==> src/rtl/uart_rx_pkg.sv <==
// Shared UART definitions: FSM state encoding (common with the transmitter)
// and the oversampling tick positions within a bit.
package uart_rx_pkg;

  typedef enum logic [1:0] {
    IDLE  = 2'b00,
    START = 2'b01,
    DATA  = 2'b10,
    STOP  = 2'b11
  } state_t;

  localparam logic [4:0] MID_TICK  = 5'd7;
  localparam logic [4:0] LAST_TICK = 5'd15;

endpackage

==> src/rtl/uart_sync2.sv <==
// Two-flop synchroniser for an asynchronous input pin, with a configurable
// reset value so an idle-high line does not look active out of reset.
module uart_sync2 #(
  parameter logic RST_VAL = 1'b1
) (
  input  logic i_clk,
  input  logic i_rst_n,
  input  logic i_d,
  output logic o_q
);

  logic meta_r;
  logic sync_r;

  // Synchroniser chain.
  always_ff @(posedge i_clk or negedge i_rst_n) begin
    if (!i_rst_n) begin
      meta_r <= RST_VAL;
      sync_r <= RST_VAL;
    end else begin
      meta_r <= i_d;
      sync_r <= meta_r;
    end
  end

  assign o_q = sync_r;

endmodule

==> src/rtl/uart_rx.sv <==
// UART receiver: 16x oversampled 8N1 (LSB first) frame recovery with
// registered data, one-cycle done / framing-error strobes and a busy flag.
module uart_rx
  import uart_rx_pkg::*;
#(
  parameter int DBIT    = 8,
  parameter int SB_TICK = 16
) (
  input  logic            i_clk,
  input  logic            i_rst_n,
  input  logic            i_tick,
  input  logic            i_rx,
  output logic [DBIT-1:0] o_data,
  output logic            o_rx_done,
  output logic            o_frame_err,
  output logic            o_busy
);

  localparam int NW = (DBIT > 1) ? $clog2(DBIT) : 1;
  localparam logic [NW-1:0] N_LAST    = NW'(DBIT - 1);
  localparam logic [4:0]    STOP_LAST = 5'(SB_TICK - 1);

  logic            rx_s;
  state_t          state_r, state_n;
  logic [4:0]      s_r, s_n;
  logic [NW-1:0]   n_r, n_n;
  logic [DBIT-1:0] b_r, b_n;
  logic [DBIT-1:0] data_r, data_n;
  logic            done_r, done_n;
  logic            ferr_r, ferr_n;
  logic            busy_r;

  uart_sync2 #(.RST_VAL(1'b1)) u_sync (
    .i_clk   (i_clk),
    .i_rst_n (i_rst_n),
    .i_d     (i_rx),
    .o_q     (rx_s)
  );

  // State, counters, shift register and registered outputs.
  always_ff @(posedge i_clk or negedge i_rst_n) begin
    if (!i_rst_n) begin
      state_r <= IDLE;
      s_r     <= 5'd0;
      n_r     <= '0;
      b_r     <= '0;
      data_r  <= '0;
      done_r  <= 1'b0;
      ferr_r  <= 1'b0;
      busy_r  <= 1'b0;
    end else begin
      state_r <= state_n;
      s_r     <= s_n;
      n_r     <= n_n;
      b_r     <= b_n;
      data_r  <= data_n;
      done_r  <= done_n;
      ferr_r  <= ferr_n;
      busy_r  <= (state_n != IDLE);
    end
  end

  // Next-state and datapath logic; counters only move on a tick.
  always_comb begin
    state_n = state_r;
    s_n     = s_r;
    n_n     = n_r;
    b_n     = b_r;
    data_n  = data_r;
    done_n  = 1'b0;
    ferr_n  = 1'b0;
    case (state_r)
      IDLE: begin
        if (!rx_s) begin
          state_n = START;
          s_n     = 5'd0;
        end else begin
          state_n = IDLE;
        end
      end
      START: begin
        if (i_tick) begin
          if (s_r == MID_TICK) begin
            // A start bit that is high again at mid-bit was only a glitch.
            if (!rx_s) begin
              state_n = DATA;
              s_n     = 5'd0;
              n_n     = '0;
            end else begin
              state_n = IDLE;
            end
          end else begin
            s_n = s_r + 5'd1;
          end
        end else begin
          state_n = START;
        end
      end
      DATA: begin
        if (i_tick) begin
          if (s_r == LAST_TICK) begin
            s_n = 5'd0;
            b_n = {rx_s, b_r[DBIT-1:1]};
            if (n_r == N_LAST) begin
              state_n = STOP;
            end else begin
              n_n = n_r + NW'(1'b1);
            end
          end else begin
            s_n = s_r + 5'd1;
          end
        end else begin
          state_n = DATA;
        end
      end
      STOP: begin
        if (i_tick) begin
          if (s_r == STOP_LAST) begin
            state_n = IDLE;
            if (rx_s) begin
              data_n = b_r;
              done_n = 1'b1;
            end else begin
              ferr_n = 1'b1;
            end
          end else begin
            s_n = s_r + 5'd1;
          end
        end else begin
          state_n = STOP;
        end
      end
      default: begin
        state_n = IDLE;
      end
    endcase
  end

  assign o_data      = data_r;
  assign o_rx_done   = done_r;
  assign o_frame_err = ferr_r;
  assign o_busy      = busy_r;

endmodule
==> config.mk <==
export PLATFORM = ihp-sg13g2
export DESIGN_NAME = uart_rx
export DESIGN_NICKNAME = d
export VERILOG_FILES = /design/src/rtl/uart_rx_pkg.sv /design/src/rtl/uart_sync2.sv /design/src/rtl/uart_rx.sv
export SDC_FILE = /design/constraint.sdc
export NUM_CORES = 1
export LEC_CHECK = 0
export BUFFER_PORTS_ARGS = -buffer_cell sg13g2_buf_2
export CORE_ASPECT_RATIO = 1.75
export CORE_MARGIN = 20
export CORE_UTILIZATION = 25
export DETAILED_ROUTE_END_ITERATION = 10
export GPL_TIMING_DRIVEN = 1
export PLACE_DENSITY = 0.48
export SYNTH_ARGS = -nofsm -noshare
export SYNTH_HDL_FRONTEND = slang
export SYNTH_HIERARCHICAL = 1
export SYNTH_SLANG_ARGS = --single-unit
==> constraint.sdc <==
create_clock -name i_clk -period 1.24 [get_ports i_clk]
set_input_delay 0.186 -clock i_clk [delete_from_list [all_inputs] [get_ports i_clk]]
set_output_delay 0.186 -clock i_clk [all_outputs]
set_load 0.01 [all_outputs]
# Word-level counts from Yosys, hierarchy flattened

Cells that the tools add are included.

Mux-type cells: 33
Add/sub/neg operators: 2
Reduce and logical (&&, ||, !) cells: 7
Equality and inequality tests: 14

Operators by type and width:

| operator                                                              | number |
|---|---|
| 5-bit two-way mux                                                     | 7 |
| 5-bit one-hot mux with 4 select lines                                 | 1 |
| 3-bit two-way mux                                                     | 6 |
| 2-bit two-way mux                                                     | 8 |
| 2-bit inequality test, second input constant                          | 8 |
| 1-bit two-way mux                                                     | 9 |
| 2-bit one-hot mux with 4 select lines                                 | 1 |
| 4-bit AND reduction                                                   | 2 |
| 7-bit AND reduction                                                   | 1 |
| 3-bit one-hot mux with 2 select lines                                 | 1 |
| 5-bit by 1-bit adder with 5-bit output, second input constant         | 1 |
| 5-bit by 3-bit equality test with 1-bit output, second input constant | 1 |
| 5-bit by 4-bit equality test with 1-bit output, second input constant | 1 |
| 2-bit equality test, second input constant                            | 2 |
| 2-bit nonzero test                                                    | 2 |
| 3-bit by 1-bit adder with 3-bit output, second input constant         | 1 |
| 3-bit equality test, second input constant                            | 1 |
| 3-bit AND reduction                                                   | 1 |
| 2-bit by 1-bit equality test with 1-bit output, second input constant | 1 |
| 2-bit logical NOT                                                     | 1 |

Register bits after elaboration: 31
Input port bits: 4
Word-level logic and storage cells: 66
Output and inout bits: 11

# Logic depth before layout (Yosys ltp)

Gate-level depths: netlist of run 1.

Word-level depth: 6
Depth in mapped cells: 6
Depth with buffers taken out: 5

# Hierarchy

Netlist of run 1, hierarchy kept.

By module, submodules not included:

| module     | seq. area each (µm²) | cells each | area an instance (µm²) | times used |
|---|---|---|---|---|
| uart_rx    | 1420.7               | 131        | 2601.8                 | 1 |
| uart_sync2 | 98.0                 | 4          | 112.5                  | 1 |

# Least setup slack after synthesis of run 1

Ideal clock, no wire load.

Kind: reg2reg
From: register s_r[3]
To: register b_r[0]
Period minus slack after synthesis: 1.088 ns
Required time: 1.118 ns
Arrival time: 0.967 ns
Cell stages (with the launch flop): 6
Setup time: 0.122 ns
Buffers on the path: 2
Slack: 0.152 ns
Cell sequence: dfrbpq_1 buf_8 nand3b_1 nor4_2 buf_8 mux2_1

Word-level cells in the longest chain between the ends: 2

RTL lines:

| what                                           | RTL line       | source |
|---|---|---|
| from (decl)                                    | uart_rx.sv:25  | `logic [4:0] s_r, s_n;` |
| from (signal assigned)                         | uart_rx.sv:53  | `s_r <= s_n;` |
| 5-bit by 4-bit equality test with 1-bit output | uart_rx.sv:101 | `if (s_r == LAST_TICK) begin` |
| 3-bit AND reduction (no line)                  | n/a            |  |
| to (signal assigned)                           | uart_rx.sv:55  | `b_r <= b_n;` |
| to (decl)                                      | uart_rx.sv:27  | `logic [DBIT-1:0] b_r, b_n;` |

No other way between the ends.
A chain may end at the register's enable or synchronous reset.

# Worst setup path in the final report of run 1

From: register s_r[4]
To: register data_r[1], in the netlist o_data[1]

Word-level cells in the longest chain between the ends: 2

RTL lines:

| what                                           | RTL line       | source |
|---|---|---|
| 5-bit by 4-bit equality test with 1-bit output | uart_rx.sv:118 | `if (s_r == STOP_LAST) begin` |
| 4-bit AND reduction (no line)                  | n/a            |  |
| to (signal assigned)                           | uart_rx.sv:56  | `data_r <= data_n;` |
| to (decl)                                      | uart_rx.sv:28  | `logic [DBIT-1:0] data_r, data_n;` |

No other way between the ends.

==> results of run 1 <==
## state kept, by name (all words and copies together), names as in the netlist
register       count
o_busy             1
u_sync/o_q         1
b_r                8
state_r            2
o_frame_err        1
o_data             8
u_sync/meta_r      1
s_r                5
o_rx_done          1
n_r                3
## logic make-up (layout without fill, tap and decap cells)
kind of cell | count (synthesis) | in the layout | synth area share
compound gates | 22 | 22 | 0.0782
xor+xnor | 1 | 1 | 0.00535
buf+inv | 15 | 54 | 0.0662
flops | 31 | 31 | 0.560
mux | 17 | 17 | 0.114
simple gates | 49 | 49 | 0.176
## critical path: stages (launching register included)
cell and delay [ns]:
dfrbpq_1 0.17, nand3b_1 0.22, nor3_2 0.17, and2_1 0.16
buf_8 0.10, mux2_1 0.16
## cell type report
type	instances	area, µm²
fillers	707	7310
flip-flops and latches	31	1520
multi-input cells	89	1020
repair buffers	36	319
clock buffers	9	131
inverters	8	47.2
clock inverters	1	5.44
## through the flow
step	setup slack [ns]	instance area, µm²	hold WS, ns
6_report	0.144	3040	0.0734
5_1_grt	0.0503	3040	0.0549
4_1_cts	0.143	3040	0.0640
3_5_place_dp	0.0521	2900	0.186
3_3_place_gp	0.0535	2900	0.186
2_1_floorplan	0.152	2710	0.184
## routing by layer
layer	track usage	vias up
Metal5	0	-
Metal4	0	2
Metal3	0.0427	35
Metal2	0.0839	467
Metal1	-	580
## where the power goes
| group | internal, mW | total [mW] | switching (mW) |
|---|---|---|---|
| Sequential | 1.52 | 1.59 | 0.0617 |
| Combinational | 0.207 | 0.536 | 0.329 |
| Clock | 0.267 | 0.488 | 0.221 |
## worst max path at each step
stage	to	cells after the start	slack, ns
3_5_place_dp	n_r[0]$_DFFE_PN0P_	6	0.05
4_1_cts	o_data[1]$_DFFE_PN0P_	5	0.14
2_1_floorplan	b_r[0]$_DFFE_PN0P_	5	0.15
5_1_grt	n_r[1]$_DFFE_PN0P_	5	0.05
6_report	o_data[1]$_DFFE_PN0P_	5	0.14
3_3_place_gp	n_r[0]$_DFFE_PN0P_	6	0.05
## placed cells by master, fill, tap and decap left out, drive strengths merged
| cell type | instances |
|---|---|
| buf | 45 |
| and4 | 1 |
| nand2b | 4 |
| xnor2 | 1 |
| a21o | 1 |
| nand2 | 7 |
| nand4 | 3 |
| a22oi | 2 |
| dfrbpq | 31 |
| and2 | 3 |
| nand3b | 3 |
| nor3 | 7 |
| mux2 | 17 |
| or3 | 1 |
| and3 | 2 |
| nor4 | 4 |
| nand3 | 6 |
| inv | 9 |
| a221oi | 1 |
| or2 | 1 |
| a21oi | 8 |
| nor2 | 7 |
| o21ai | 10 |
## synthesized netlist by cell type
master     n  area share
nor3_2     1      0.0060
nor4_2     1      0.0080
a22oi_1    2      0.0080
a21o_1     1      0.0047
mux2_2     1      0.0074
nor2_1     7       0.019
nand3_1    6       0.020
nand2b_1   4       0.013
or2_1      1      0.0033
inv_1      6       0.012
and2_1     3       0.010
o21ai_1   10       0.033
xnor2_1    1      0.0053
and4_1     1      0.0053
a221oi_1   1      0.0053
nand3b_1   3       0.014
or3_2      1      0.0053
inv_2      2      0.0053
mux2_1    16        0.11
dfrbpq_1  31        0.56
nand2_1    7       0.019
and3_1     2      0.0094
buf_8      5       0.043
nand4_1    3       0.012
a21oi_1    8       0.027
nor3_1     6       0.020
nor4_1     3       0.012
buf_1      2      0.0053
==> reports/qor.txt, run 1 <==
Status = completed
CTS tree = built
Worst hold path type = in -> reg
Die Wd = 119 µm
# IOs = 15
WP data arrival = 1.20 ns
Starting Density = 0.262
WL/cell = 24.8 µm
Post-Place Cells = 164
Largest net degree at the start of global routing = 9
Metal4 WL = 175 µm
Synth warn = 4
Worst skew pair latency = 0.22 ns
Synthesized area per cell = 20.1 µm²
Syn Inst Count = 135
Post-CTS setup buffer count = 0
Hold Crit Start = i_rx
Yosys reg bits = 31
Worst EP required = 1.34 ns
Wire length on Metal2 = 2410 µm
Die height = 178 µm
Maxcap violations = 0
Clock Tree Buf Depth = 2
Total power = 2.61 mW
Tcrit/Tclk final = 0.884
DR DRC count = 0
Root Driver = buf_4
Max Fclk = 912 MHz
RSZ-0062 raised after global routing = no
DR iter-0 viols = 70
WS Path Type = reg -> reg
FF-to-FF path depth = 5
Aggregate routed wire length = 4310 µm
Core area = 10400 µm²
CP Launch Point = s_r[4]$_DFFE_PN0P_
DP HPWL = 3420 µm
Fin Setup TNS = 0 ns
RD Place Congestion = 0.478
Total iterations of the first detailed-routing run = 4
Port bufs = 14
Max-slew headroom = 0.890
Initial antenna violation count = 0
Hold endpoint = u_sync/meta_r$_DFF_PN1_
Overall die area = 21100 µm²
Cell area after synthesis = 2710 µm²
Critical R2R Launch = s_r[4]$_DFFE_PN0P_
Uppermost layer routed = Metal5
Cts bufs inserted = 9
Global Route Usage Sum = 0.0303
Row count = 35
Final setup vio count = 0
PD cells = 859 nW/µm²
Final hold violation count = 0
Max-slew violation count = 0
Final nets = 179
CTS Hold Bufs = 0
Finished Core Util = 0.293
Global-route wire length before repair = 6880 µm
Min-Delay Path Depth = 2
Number of well taps = 0
H-Tree Depth = 3
Vias in the first global route = 1096
CP endpoint kind = flop
Area delta synth->final = 11.9%
VDD IR-drop max = 7.00 mV
Worst-path fanout max = 8
Worst-Margin Slew = 0.276 ns
Post-synth net total = 139
CP startpoint kind = flop
Clock sinks = 31
R2R Setup Slk = 0.14 ns
Synth cell types = 28
Fin cells = 174
Vias per inst = 6.23
Final ANT Viol Nets = 0
# diodes = 0
Pins over their fanout limit = 0
Vias = 1084
Worst clock skew = 0.00182 ns
Seq/Total Area, Yosys = 0.560
Crit path time final = 1.10 ns
Reg-to-Reg End = o_data[1]$_DFFE_PN0P_
Post-cts gate resize count = 0
WL Metal3 = 1720 µm
Clock-pin slew on the worst setup and hold paths = 0.04 ns
Ratio of cells with drive above 1 in the final layout = 0.190
Grt total ovfl = 0
Lkg Pwr = 466 nW
No activity file was read; power rests on OpenSTA's default activity.
==> run 2: changes to the inputs <==
- PLACE_DENSITY: 0.48 -> 0.52
- SKIP_CTS_REPAIR_TIMING: not set -> 1
==> reports/qor.txt, run 2 (synthesis results as in run 1) <==
WP data arrival = 1.19 ns (about the same)
FF+latch area = 1520 µm² (unchanged)
Max incr delay on CP = 0.21 ns (about the same)
Vias = 1090 (+0.55%)
RSZ-0062 raised after global routing = no
FILL cells = 708 (+0.14%)
Pins over their fanout limit = 0 (unchanged)
Multi-input gate area = 1020 µm² (unchanged)
Core area = 10400 µm² (unchanged)
DP HPWL = 3570 µm (+4.3%)
Total iterations of the first detailed-routing run = 4 (unchanged)
Overall die area = 21100 µm² (unchanged)
Global Route Usage Sum = 0.0331 (+0.00273)
Lkg Pwr = 467 nW (about the same)
Port bufs = 14 (unchanged)
Number of well taps = 0 (unchanged)
Final setup vio count = 0 (unchanged)
Status = completed
Root Driver = buf_4
Placed Instance Area = 2870 µm² (-1.2%)
Clock-pin slew on the worst setup and hold paths = 0.04 ns (about the same)
Design Area, Final = 3000 µm² (-1.1%)
CTS tree = built
CP cell instances = nand3_1 -> buf_1 -> nor2_1 -> nand4_1 -> a22oi_1
Clock sinks = 31 (unchanged)
DR iter-0 viols = 50 (-29%)
Max-slew headroom = 0.914 (+0.0238)
WL/cell = 26.2 µm (+5.7%)
Commonest non-fill, non-tap cell in the layout = dfrbpq_1
CP endpoint kind = flop
Most frequent cells in the layout = 31 x dfrbpq_1, 18 x buf_1, 17 x buf_2
Tcrit/Tclk final = 0.900 (+0.0159)
Hold endpoint = u_sync/meta_r$_DFF_PN1_
DR DRC count = 0 (unchanged)
# diodes = 0 (unchanged)
Cts bufs inserted = 9 (unchanged)
Clock Tree Buf Depth = 2 (unchanged)
R2R Setup Slk = 0.12 ns (-0.02 ns)
VDD IR-drop max = 4.35 mV (-38%)
Worst clock skew = 0.00317 ns (+0.00135 ns)
H-Tree Depth = 3 (unchanged)
Slowest CP cell = dfrbpq_1
Initial antenna violation count = 0 (unchanged)
Die height = 178 µm (unchanged)
Worst EP required = 1.32 ns (-0.02 ns)
Ratio of cells with drive above 1 in the final layout = 0.185 (-0.00468)
Worst skew pair latency = 0.22 ns (about the same)
Critical R2R Launch = s_r[0]$_DFFE_PN0P_
# IOs = 15 (unchanged)
Final hold violation count = 0 (unchanged)
Max Fclk = 896 MHz (-1.8%)
Largest net degree at the start of global routing = 9 (unchanged)
Hold Crit Start = i_rx
Crit path time final = 1.12 ns (+0.0197 ns)
Final ANT Viol Nets = 0 (unchanged)
Worst hold path type = in -> reg
Vias per inst = 6.30 (+1.1%)
Min-Delay Path Depth = 2 (unchanged)
Area delta synth->final = 10.6%
Starting Density = 0.262 (unchanged)
Global-route wire length before repair = 7240 µm (+5.2%)
Row count = 35 (unchanged)
Aggregate routed wire length = 4530 µm (+5.1%)
Maxcap violations = 0 (unchanged)
Max-slew violation count = 0 (unchanged)
Reg-to-Reg End = state_r[0]$_DFF_PN0_
CP startpoint kind = flop
Final nets = 178 (-0.56%)
Worst-Margin Slew = 0.216 ns (-0.0596 ns)
RD Place Congestion = 0.465 (-2.6%)
Worst-path fanout max = 3 (-5)
WS Path Type = reg -> reg
Vias in the first global route = 1134 (+3.5%)
CP top delay family = simple AND/OR/NAND/NOR gates
WP buf/inv = 1 (unchanged)
PD cells = 871 nW/µm² (+1.4%)
Grt total ovfl = 0 (unchanged)
Fin Setup TNS = 0 ns (unchanged)
Die Wd = 119 µm (unchanged)
FF-to-FF path depth = 5 (unchanged)
==> run 2: worst register-to-register path: cells and delay by family (launching register included) <==
kind	cells	stage delay, ns
buffers and inverters	1	0.13
AOI/OAI and AO/OA	1	0.13
and+or+nand+nor	3	0.51
DFF	1	0.21
==> run 2: worst max path at each step <==
stage	slack, ns	to	depth (start not counted)	start
finish	0.12	state_r[0]$_DFF_PN0_	5	s_r[0]$_DFFE_PN0P_
global route	0.02	n_r[2]$_DFFE_PN0P_	5	state_r[1]$_DFF_PN0_
CTS	0.15	o_data[7]$_DFFE_PN0P_	5	s_r[3]$_DFFE_PN0P_
detailed placement	0.09	n_r[0]$_DFFE_PN0P_	6	i_tick
global placement	0.09	n_r[0]$_DFFE_PN0P_	6	i_tick
floorplan	0.15	b_r[0]$_DFFE_PN0P_	5	s_r[3]$_DFFE_PN0P_
==> run 2: area by class of cell <==
| type | instances | share of cell area |
|---|---|---|
| Sequential cell | 31 | 0.506 |
| Timing Repair Buffer | 35 | 0.0949 |
| Multi-Input combinational cell | 89 | 0.338 |
| Clock inverter | 1 | 0.00181 |
| Clock buffer | 9 | 0.0435 |
| Inverter | 8 | 0.0157 |
==> run 2: layer usage <==
metal   wire, µm  vias to the layer above  track usage
Metal1         -                      582            -
Metal2      2660                      495       0.0955
Metal3      1770                       13       0.0436
Metal4       101                        0            0
Metal5         0                        -            0
==> run 2: stage by stage <==
step | worst slack [ns] | cells | power [mW] | hold WS, ns | utilization
6_report | 0.124 | 173 | 2.62 | 0.0762 | 0.290
5_1_grt | 0.0223 | 173 | 2.76 | 0.0581 | 0.290
4_1_cts | 0.146 | 173 | 2.64 | 0.0625 | 0.290
2_1_floorplan | 0.152 | 135 | 2.01 | 0.184 | -
3_3_place_gp | 0.0854 | 163 | 2.14 | 0.185 | 0.277
3_5_place_dp | 0.0904 | 163 | 2.15 | 0.184 | 0.277
==> run 2: power breakdown <==
| group | internal [mW] | switching, mW |
|---|---|---|
| logic | 0.198 | 0.331 |
| registers | 1.52 | 0.0812 |
| clock network | 0.267 | 0.215 |
==> run 3: changes to the inputs <==
- CTS_BUF_LIST: not set -> sg13g2_buf_8 sg13g2_buf_16
==> reports/qor.txt, run 3 (synthesis results as in run 1) <==
Clock Tree Buf Depth = 2 (unchanged)
Global Route Usage Sum = 0.0331 (unchanged)
Hold endpoint = u_sync/meta_r$_DFF_PN1_
CP endpoint kind = flop
CTS tree = built
Worst-Margin Slew = 0.218 ns (+0.00131 ns)
Worst EP required = 1.27 ns (-0.05 ns)
FF-to-FF path depth = 5 (unchanged)
Final nets = 178 (unchanged)
Clock-pin slew on the worst setup and hold paths = 0.02 ns (-0.02 ns)
Fin Setup TNS = 0 ns (unchanged)
Commonest non-fill, non-tap cell in the layout = dfrbpq_1
R2R Setup Slk = 0.14 ns (+0.02 ns)
Status = completed
WL/cell = 26.2 µm (+0.13%)
Final ANT Viol Nets = 0 (unchanged)
Grt total ovfl = 0 (unchanged)
# diodes = 0 (unchanged)
Die height = 178 µm (unchanged)
Vias per inst = 6.22 (-1.3%)
Worst slack, placed = 0.0904 ns (unchanged)
Lkg Pwr = 465 nW (-0.42%)
Starting Density = 0.262 (unchanged)
Global-route wire length before repair = 7250 µm (+0.19%)
Metal4 WL = 47 µm (-53%)
Aggregate routed wire length = 4540 µm (+0.13%)
Core area = 10400 µm² (unchanged)
Max Fclk = 913 MHz (+1.9%)
Final setup vio count = 0 (unchanged)
Reg-to-Reg End = state_r[0]$_DFF_PN0_
Uppermost layer routed = Metal4
Initial antenna violation count = 0 (unchanged)
Crit path time final = 1.10 ns (-0.0205 ns)
Die Wd = 119 µm (unchanged)
Worst-path fanout max = 3 (unchanged)
Area delta synth->final = 13.6%
RSZ-0062 raised after global routing = no
Worst clock skew = 0.00308 ns (-0.0000850 ns)
# IOs = 15 (unchanged)
RD Place Congestion = 0.465 (unchanged)
Max-slew headroom = 0.913 (about the same)
WS Path Type = reg -> reg
Hold Crit Start = i_rx
Row count = 35 (unchanged)
Final hold violation count = 0 (unchanged)
Worst skew pair latency = 0.17 ns (-0.05 ns)
Overall die area = 21100 µm² (unchanged)
Final WS setup = 0.145 ns (+0.0205 ns)
Finished Core Util = 0.298 (+0.00789)
Number of well taps = 0 (unchanged)
DP HPWL = 3570 µm (unchanged)
Cts bufs inserted = 9 (unchanged)
Tcrit/Tclk final = 0.883 (-0.0166)
VDD IR-drop max = 4.41 mV (+1.5%)
Pins over their fanout limit = 0 (unchanged)
Port bufs = 14 (unchanged)
Root Driver = buf_8
Total iterations of the first detailed-routing run = 4 (unchanged)
WL Metal3 = 1770 µm (-0.23%)
Critical R2R Launch = s_r[0]$_DFFE_PN0P_
Vias = 1076 (-1.3%)
Wire length on Metal2 = 2730 µm (+2.4%)
Max-slew violation count = 0 (unchanged)
Worst hold path type = in -> reg
Ratio of cells with drive above 1 in the final layout = 0.185 (unchanged)
Largest net degree at the start of global routing = 9 (unchanged)
DR iter-0 viols = 53 (+6.0%)
Min-Delay Path Depth = 2 (unchanged)
PD cells = 952 nW/µm² (+9.3%)
Maxcap violations = 0 (unchanged)
DR DRC count = 0 (unchanged)
Vias in the first global route = 1141 (+0.62%)
Clock sinks = 31 (unchanged)
H-Tree Depth = 3 (unchanged)
WP data arrival = 1.12 ns (-0.07 ns)
Most frequent cells in the layout = 31 x dfrbpq_1, 18 x buf_1, 17 x buf_2
CP startpoint kind = flop
## run 3: cell types whose count changed in the layout (fill, tap and decap cells not counted)
| cell | delta |
|---|---|
| buf_4 | -9 |
| buf_8 | +9 |
## run 3: layout make-up
type | instances | area [µm²]
timing repair buffer | 35 | 285
sequential | 31 | 1520
clock inverter | 1 | 5.44
fill | 702 | 7270
inverter | 8 | 47.2
multi-input combinational | 89 | 1020
clock buffer | 9 | 212
## run 3: worst max path at each step
stage / startpoint / endpoint / slack [ns]
floorplan: s_r[3]$_DFFE_PN0P_ / b_r[0]$_DFFE_PN0P_ / 0.15
global placement: i_tick / n_r[0]$_DFFE_PN0P_ / 0.09
detailed placement: i_tick / n_r[0]$_DFFE_PN0P_ / 0.09
CTS: state_r[1]$_DFF_PN0_ / n_r[2]$_DFFE_PN0P_ / 0.15
global route: state_r[1]$_DFF_PN0_ / n_r[2]$_DFFE_PN0P_ / 0.02
finish: s_r[0]$_DFFE_PN0P_ / state_r[0]$_DFF_PN0_ / 0.14
## run 3: where the power goes
| part | internal, mW | switching, mW | total (mW) |
|---|---|---|---|
| Sequential | 1.53 | 0.0812 | 1.61 |
| Clock | 0.533 | 0.266 | 0.799 |
| Combinational | 0.198 | 0.331 | 0.528 |
| Total | 2.26 | 0.678 | 2.94 |
## run 3: stage by stage
stage          hold WS, ns  power [mW]  area (µm²)  cells
2_1_floorplan        0.184        2.01        2710    135
3_3_place_gp         0.185        2.14        2870    163
3_5_place_dp         0.184        2.15        2870    163
4_1_cts              0.117        2.96        3080    173
5_1_grt              0.115        3.08        3080    173
6_report             0.125        2.94        3080    173
## run 3: metal layers
metal   up-vias  global-route usage
Metal1      577                   -
Metal2      491              0.0939
Metal3        8              0.0448
Metal4        0                   0
Metal5        -                   0
## run 3: critical path, cell delays in order, from the launching register on
cell      delay (ns)
dfrbpq_1        0.20
nand3_1         0.17
buf_1           0.13
nor2_1          0.15
nand4_1         0.17
a22oi_1         0.13
